<file path="config.mk">
export PLATFORM = ihp-sg13g2
export DESIGN_NAME = cic_d_prog
export DESIGN_NICKNAME = d
export VERILOG_FILES = /design/src/rtl/cic_pkg.sv /design/src/rtl/cic_comb_stage.sv /design/src/rtl/cic_d_prog.sv
export SDC_FILE = /design/constraint.sdc
export NUM_CORES = 2
export LEC_CHECK = 0
export BUFFER_PORTS_ARGS = -buffer_cell sg13g2_buf_4
export CORE_MARGIN = 24
export CORE_UTILIZATION = 50
export DETAILED_ROUTE_END_ITERATION = 10
export GPL_ROUTABILITY_DRIVEN = 0
export PLACE_DENSITY = 0.69
export REMOVE_ABC_BUFFERS = 1
export SLEW_MARGIN = 5
export SYNTH_ARGS = -nofsm -noshare
export SYNTH_HDL_FRONTEND = slang
export SYNTH_SLANG_ARGS = --single-unit
</file>
<file path="constraint.sdc">
create_clock -name clk -period 9.2 [get_ports clk]
set_input_delay 2.3 -clock clk [delete_from_list [all_inputs] [get_ports clk]]
set_output_delay 2.3 -clock clk [all_outputs]
set_load 0.02 [all_outputs]
</file>
<file path="src/rtl/cic_pkg.sv">
// Shared sizing and configuration-legality helpers for the programmable CIC decimator.
package cic_pkg;

    function automatic int clog2_l(input longint value);
        int     r;
        longint p;
        r = 0;
        p = 1;
        while (p < value) begin
            p = p << 1;
            r++;
        end
        return r;
    endfunction

    // Register growth of an unpruned chain: INP_DW + log2 of the DC gain (R*M)**N.
    function automatic int b_max_f(input int inp_dw, input int r_max, input int n, input int m);
        longint gain;
        gain = 1;
        for (int i = 0; i < n; i++)
            gain = gain * longint'(r_max * m);
        return inp_dw + clog2_l(gain);
    endfunction

    function automatic int shw_f(input int b_max);
        return clog2_l(longint'(b_max) + 1);
    endfunction

    function automatic int rw_f(input int r_max);
        return clog2_l(longint'(r_max) + 1);
    endfunction

    function automatic logic cfg_legal(input int ratio, input int shift, input int r_max,
                                       input int inp_dw, input int out_dw, input int b_max);
        return (ratio >= 2) && (ratio <= r_max) &&
               (shift >= out_dw - inp_dw) && (shift <= b_max - out_dw);
    endfunction

endpackage

</file>
<file path="src/rtl/cic_comb_stage.sv">
// One CIC comb section y = x - x[n-M], registered, advancing only on valid input.
module cic_comb_stage #(
    parameter int W = 48,
    parameter int M = 1
) (
    input  logic                clk,
    input  logic                reset,
    input  logic                flush,
    input  logic                in_valid,
    input  logic signed [W-1:0] in_data,
    output logic                out_valid,
    output logic signed [W-1:0] out_data
);

    logic signed [W-1:0] dly [M];

    always_ff @(posedge clk) begin
        if (reset || flush) begin
            // NOTE: the delay line is cleared because the chain must restart from a zero
            // history; a plain data memory would normally be left without reset.
            for (int i = 0; i < M; i++)
                dly[i] <= '0;
            out_valid <= 1'b0;
            out_data  <= '0;
        end else begin
            out_valid <= in_valid;
            if (in_valid) begin
                out_data <= in_data - dly[M-1];
                dly[0]   <= in_data;
                for (int i = 1; i < M; i++)
                    dly[i] <= dly[i-1];
            end
        end
    end

endmodule

</file>
<file path="src/rtl/cic_d_prog.sv">
// Programmable-ratio CIC decimator: integrators at the input rate, combs at the decimated
// rate, then a programmable arithmetic shift with saturation to the output width.
module cic_d_prog
    import cic_pkg::*;
#(
    parameter int INP_DW    = 18,
    parameter int OUT_DW    = 18,
    parameter int CIC_R_MAX = 64,
    parameter int CIC_N     = 5,
    parameter int CIC_M     = 1,
    parameter int SHIFT_RST = 30
) (
    input  logic                                                        clk,
    input  logic                                                        reset,
    input  logic signed [INP_DW-1:0]                                    inp_samp_data,
    input  logic                                                        inp_samp_str,
    input  logic [rw_f(CIC_R_MAX)-1:0]                                  cfg_ratio,
    input  logic [shw_f(b_max_f(INP_DW, CIC_R_MAX, CIC_N, CIC_M))-1:0] cfg_shift,
    input  logic                                                        cfg_str,
    output logic                                                        cfg_err,
    output logic signed [OUT_DW-1:0]                                    out_samp_data,
    output logic                                                        out_samp_str,
    output logic                                                        out_sat
);

    localparam int B_MAX = b_max_f(INP_DW, CIC_R_MAX, CIC_N, CIC_M);
    localparam int SHW   = shw_f(B_MAX);
    localparam int RW    = rw_f(CIC_R_MAX);
    localparam int WW    = clog2_l(longint'(CIC_N) + 1);

    localparam logic signed [B_MAX-1:0] WMAX = {{(B_MAX-OUT_DW+1){1'b0}}, {(OUT_DW-1){1'b1}}};
    localparam logic signed [B_MAX-1:0] WMIN = {{(B_MAX-OUT_DW+1){1'b1}}, {(OUT_DW-1){1'b0}}};

    logic [RW-1:0]            ratio_q;
    logic [SHW-1:0]           shift_q;
    logic [RW-1:0]            phase_q;
    logic [WW-1:0]            warm_q;
    logic signed [B_MAX-1:0]  integ_q [CIC_N];
    logic signed [B_MAX-1:0]  integ_d [CIC_N];
    logic signed [B_MAX-1:0]  ds_q;
    logic                     ds_valid_q;
    logic signed [B_MAX-1:0]  inp_ext;
    logic signed [B_MAX-1:0]  comb_data [CIC_N+1];
    logic [CIC_N:0]           comb_valid;
    logic                     cfg_acc;
    logic                     cfg_rej;
    logic                     samp_en;
    logic                     dec;
    logic [SHW:0]             sh_tot;
    logic signed [B_MAX-1:0]  scaled;
    logic signed [OUT_DW-1:0] sat_data;
    logic                     clip;

    assign cfg_acc = cfg_str && cfg_legal(int'(cfg_ratio), int'(cfg_shift), CIC_R_MAX,
                                          INP_DW, OUT_DW, B_MAX);
    assign cfg_rej = cfg_str && !cfg_acc;
    // An accepted configuration flushes the chain, so a coincident sample is discarded.
    assign samp_en = inp_samp_str && !cfg_acc;
    assign dec     = samp_en && (phase_q == ratio_q - RW'(1));
    assign inp_ext = {{(B_MAX-INP_DW){inp_samp_data[INP_DW-1]}}, inp_samp_data};

    // Integrators cascade combinationally so the decimated value includes the current strobe.
    always_comb begin
        logic signed [B_MAX-1:0] acc;
        // NOTE: blocking assignments here build the adder cascade within one cycle;
        // registered state elsewhere uses non-blocking assignments only.
        acc = inp_ext;
        for (int k = 0; k < CIC_N; k++) begin
            acc        = integ_q[k] + acc;
            integ_d[k] = acc;
        end
    end

    always_ff @(posedge clk) begin
        if (reset) begin
            ratio_q    <= RW'(CIC_R_MAX);
            shift_q    <= SHW'(SHIFT_RST);
            phase_q    <= '0;
            warm_q     <= WW'(CIC_N);
            ds_q       <= '0;
            ds_valid_q <= 1'b0;
            cfg_err    <= 1'b0;
            for (int k = 0; k < CIC_N; k++)
                integ_q[k] <= '0;
        end else begin
            cfg_err <= cfg_rej;
            if (cfg_acc) begin
                ratio_q    <= cfg_ratio;
                shift_q    <= cfg_shift;
                phase_q    <= '0;
                warm_q     <= WW'(CIC_N);
                ds_q       <= '0;
                ds_valid_q <= 1'b0;
                for (int k = 0; k < CIC_N; k++)
                    integ_q[k] <= '0;
            end else begin
                ds_valid_q <= dec;
                if (samp_en) begin
                    integ_q <= integ_d;
                    phase_q <= dec ? '0 : phase_q + RW'(1);
                end
                if (dec)
                    ds_q <= integ_d[CIC_N-1];
                if (comb_valid[CIC_N] && (warm_q != '0))
                    warm_q <= warm_q - WW'(1);
            end
        end
    end

    assign comb_data[0]  = ds_q;
    assign comb_valid[0] = ds_valid_q;

    for (genvar k = 0; k < CIC_N; k++) begin : g_comb
        cic_comb_stage #(
            .W (B_MAX),
            .M (CIC_M)
        ) u_comb (
            .clk       (clk),
            .reset     (reset),
            .flush     (cfg_acc),
            .in_valid  (comb_valid[k]),
            .in_data   (comb_data[k]),
            .out_valid (comb_valid[k+1]),
            .out_data  (comb_data[k+1])
        );
    end

    // Total shift is never negative for a legal shift, so modulo-width arithmetic is exact.
    assign sh_tot = {1'b0, shift_q} + (SHW+1)'(INP_DW - OUT_DW);

    always_comb begin
        scaled   = comb_data[CIC_N] >>> sh_tot;
        sat_data = scaled[OUT_DW-1:0];
        clip     = 1'b0;
        if (scaled > WMAX) begin
            sat_data = WMAX[OUT_DW-1:0];
            clip     = 1'b1;
        end else if (scaled < WMIN) begin
            sat_data = WMIN[OUT_DW-1:0];
            clip     = 1'b1;
        end
    end

    // Warm-up results are computed but neither strobed nor allowed to change the held output.
    always_ff @(posedge clk) begin
        if (reset) begin
            out_samp_data <= '0;
            out_samp_str  <= 1'b0;
            out_sat       <= 1'b0;
        end else if (cfg_acc) begin
            out_samp_str <= 1'b0;
            out_sat      <= 1'b0;
        end else begin
            out_samp_str <= 1'b0;
            if (comb_valid[CIC_N] && (warm_q == '0)) begin
                out_samp_str  <= 1'b1;
                out_samp_data <= sat_data;
                if (clip)
                    out_sat <= 1'b1;
            end
        end
    end

endmodule

</file>
==> results.md <==
* H-tree levels at 4
* Clock latency of the later-clocked register in the worst-skew pair at 0.38 ns
* Max capacitance violation total at 0
* Xor and xnor fraction of the mapped netlist area at 10.4%
* GRT Residual Overflow at 0
* Setup repair after global routing missed its margin: yes
* End of the worst register-to-register path: ds_q[45]
* Largest net degree at the start of global routing at 17
* Metal2 usage in global routing at 21.8%
* Yosys warning total at 1
* Maximum clock skew at final layout at 0.0260 ns
* Die outline area at 295,000 sq um
* Number of endpoints failing setup at the final stage at 12
* Crit path time final at 9.38 ns
* Vias in the first global route at 57,659
* DRT iter0 DRCs at 2,948
* Count of clock tree sinks at 818
* R2R Setup Slk at 1.30 ns
* Violated checks: fanout limit, setup timing
* CTS tree: built
* Run status: finished, violations left
* Overall Global Routing Usage at 8.56%
* Worst r2r src: integ_q[192]
* Core outline area at 243,000 sq um
* Num CTS Buffers at 120
* Post-synthesis mux area share at 3.99%
* Max Root-Sink Buffers at 3
* Core utilization of the finished layout at 55.0%
* Startpoint of the most critical hold path: ds_q[42]
* Num tapcells at 0
* Final clock period utilization by the worst path at 102%
* Drt drc at 0
* Global routing's busiest layer: Metal2
* Placement Rows at 130
* Worst Path Required at 9.43 ns
* Peak fanout along the critical path at 6
* Crit end category: flip-flop
* Pins Over Slew Limit at 0
* Syn_area_per_cell at 13.0 sq um
* Max-fanout violation count at 1
* Crit path DAT at 9.61 ns
* Count of pins on the block boundary at 56
* Die extent in y at 543 um
* Element type at the critical path start: primary input
* Number of cells on the worst reg-to-reg path at 57
* Register area share after synthesis at 32.7%
* Power Dens Cells at 123 nW/um^2
* Number of nets with antenna violations after detailed routing at 0
* Launching instance or port of the critical path: inp_samp_data[1]
* Cells after synthesis at 9,398
* Synthesis-stage register bit count at 818
* Combinational family with the most area after synthesis: simple AND/OR/NAND/NOR gates
* CTS root buf: sg13g2_buf_16
* Slew @ Worst Pin at 0.692 ns
* HPWL after detailed placement at 157,000 um
* Final setup slack of the worst path at -0.180 ns
* Final net count at 10,366
* Compound-cell area share of the yosys netlist at 14.2%
* Antenna Diode Count at 0
* Leakage Power at 7.43 uW
* Chip Width at 543 um
* Class of the most critical hold timing path: reg2reg
* Vias per std cell at 5.79
* Routed length per placed instance at 19.5 um
* Wire length reported by the detailed router at 201,000 um
* Area growth from synthesis to final layout at 9.24%
* Library cell appearing most often on the critical path: sg13g2_a221oi_1
* GR Metal4 Demand/Resource at 0.0251%
* Clk slew on worst S/H paths at 0.03 ns
* Initial standard-cell utilization of the core at 50.4%
* Stage delay of the slowest cell on the critical path at 0.30 ns
* Last element of the critical path: ds_q[45]
* Via count at 59,822
* Layout cell share with drive strength beyond 1 at 4.20%
* Cell Area, Synth at 122,000 sq um
* Wire length of the first global-routing pass at 334,000 um
* Number of distinct library cells after synthesis at 43
* Worst setup path class: in2reg
* Slowest cell on the critical path: sg13g2_or4_1
* Worst Hold Slack at 0.305 ns
* TritonRoute pass-1 iters at 5
* Ys flop type: sg13g2_dfrbpq_1
* Final count of hold timing violations at 0
* Fmax at 0.107 GHz
* Worst rel slew slack at 72.4%
* Metal3 usage at 13.2%
* Number of I/O port buffers at 55
* Area share of and/or/nand/nor cells after synthesis at 27.6%
* Peak supply drop at 5760 uV
* Antenna violations before repair at 0
[critical path: cells and delay by family]
family	cells	cell delay, ns
AO/OA/AOI/OAI	22	2.93
buffers and inverters	15	1.60
AND/OR/NAND/NOR	20	2.74
[flip-flops by register name, indices dropped and copies added, names as in the netlist]
register	flops
ds_q	48
out_samp_str	1
g_comb.u_comb.out_valid	5
phase_q	7
integ_q	240
out_samp_data	18
g_comb.u_comb.out_data	240
ratio_q	7
out_sat	1
warm_q	3
g_comb.u_comb.dly	240
ds_valid_q	1
cfg_err	1
shift_q	6
[metal layers]
layer | wire, um | share of wire [%]
Metal4 | 7280 | 3.6
Metal2 | 111000 | 55
Metal5 | 58 | 0.029
Metal3 | 82900 | 41
[repair_timing]
action                                  in CTS  in global routing
endpoints found under the setup margin       2                 26
setup buffers                                1                118
hold buffers                                 0                  0
pin swaps                                    3                150
resized for setup                            0                 60
[cell type report]
class                      count  area, sq um
multi-input combinational   6833        69100
timing repair buffer        1404        10900
sequential                   818        40100
fill                       13815       109000
inverter                     336         1830
tie                          818         5940
clock buffer                 130         5900
[power by group]
group	total (uW)	switching [uW]	internal [uW]
registers	5420	202	5220
clock network	3150	1100	2050
logic	7850	4260	3590
[cell families after synthesis]
group / Yosys count
simple gates: 3940
compound gates: 1750
buf+inv: 1746
xor+xnor: 879
flops: 818
mux: 264
other cells: 1
[per-stage QoR]
step                cells  worst slack (ns)  cell area [sq um]  TNS [ns]  power, uW
global placement    10092            -0.212             127000     -1.11      12500
CTS                 10223          -0.00325             133000  -0.00325      16000
finish              10339            -0.180             134000     -1.45      16400
global route        10339            -0.600             134000     -7.92      17500
floorplan            8805             -4.90             117000  -3026.74      10500
detailed placement  10092            -0.477             127000     -4.63      12800
[how the worst min path moves through the flow]
stage | endpoint | slack [ns] | cells past startpoint
after floorplan | g_comb[4].u_comb.out_data[0] | 0.28 | 2
after global routing | out_samp_data[1] | 0.32 | 2
after global placement | warm_q[1] | 0.30 | 2
after CTS | ds_q[42] | 0.31 | 2
final | ds_q[42] | 0.30 | 2
after detailed placement | out_samp_data[1] | 0.30 | 2
[synthesized netlist by cell type, types with 2 or more instances]
library cell	n	share of area, %
sg13g2_mux2_1	259	3.8
sg13g2_nor2b_2	2	0.021
sg13g2_nor4_2	26	0.46
sg13g2_nand3_1	211	1.6
sg13g2_a21o_2	2	0.024
sg13g2_nor3_1	249	1.8
sg13g2_inv_1	336	1.5
sg13g2_buf_2	191	1.4
sg13g2_a21o_1	121	1.3
sg13g2_nor2_2	15	0.13
sg13g2_nor4_1	87	0.77
sg13g2_a22oi_1	109	0.97
sg13g2_and4_2	2	0.027
sg13g2_nor2b_1	387	2.9
sg13g2_nor3_2	18	0.24
sg13g2_nand3b_1	49	0.51
sg13g2_a221oi_1	140	1.7
sg13g2_nand4_1	85	0.76
sg13g2_buf_8	27	0.52
sg13g2_dfrbpq_1	818	33
sg13g2_or4_1	32	0.38
sg13g2_buf_4	89	1.1
sg13g2_xor2_1	222	2.6
sg13g2_nand2_2	5	0.044
sg13g2_a21oi_2	24	0.28
sg13g2_mux4_1	5	0.16
sg13g2_nand2_1	671	4.0
sg13g2_or2_1	102	0.76
sg13g2_nor2_1	1416	8.4
sg13g2_and4_1	49	0.58
sg13g2_or3_1	61	0.63
sg13g2_nand2b_1	210	1.6
sg13g2_xnor2_1	657	7.8
sg13g2_and3_1	35	0.36
sg13g2_and2_1	212	1.6
sg13g2_buf_1	1102	6.5
sg13g2_o21ai_1	527	3.9
sg13g2_a21oi_1	827	6.1
sg13g2_and3_2	14	0.15
[layout by cell type, fill, tap and decap left out, types with 85 or more instances in the layout]
master	count
sg13g2_nand2b_1	210
sg13g2_mux2_1	257
sg13g2_o21ai_1	527
sg13g2_a221oi_1	140
sg13g2_buf_1	1250
sg13g2_xor2_1	222
sg13g2_nand2_1	669
sg13g2_nor2b_1	387
sg13g2_a21o_1	121
sg13g2_tiehi	818
sg13g2_a21oi_1	811
sg13g2_xnor2_1	657
sg13g2_buf_16	131
sg13g2_inv_1	336
sg13g2_a22oi_1	109
sg13g2_nor2_1	1412
sg13g2_nand4_1	85
sg13g2_nand3_1	211
sg13g2_nor3_1	247
sg13g2_dfrbpq_1	818
sg13g2_and2_1	210
sg13g2_buf_2	88
sg13g2_or2_1	102
Power figures use the tool's default switching activity.
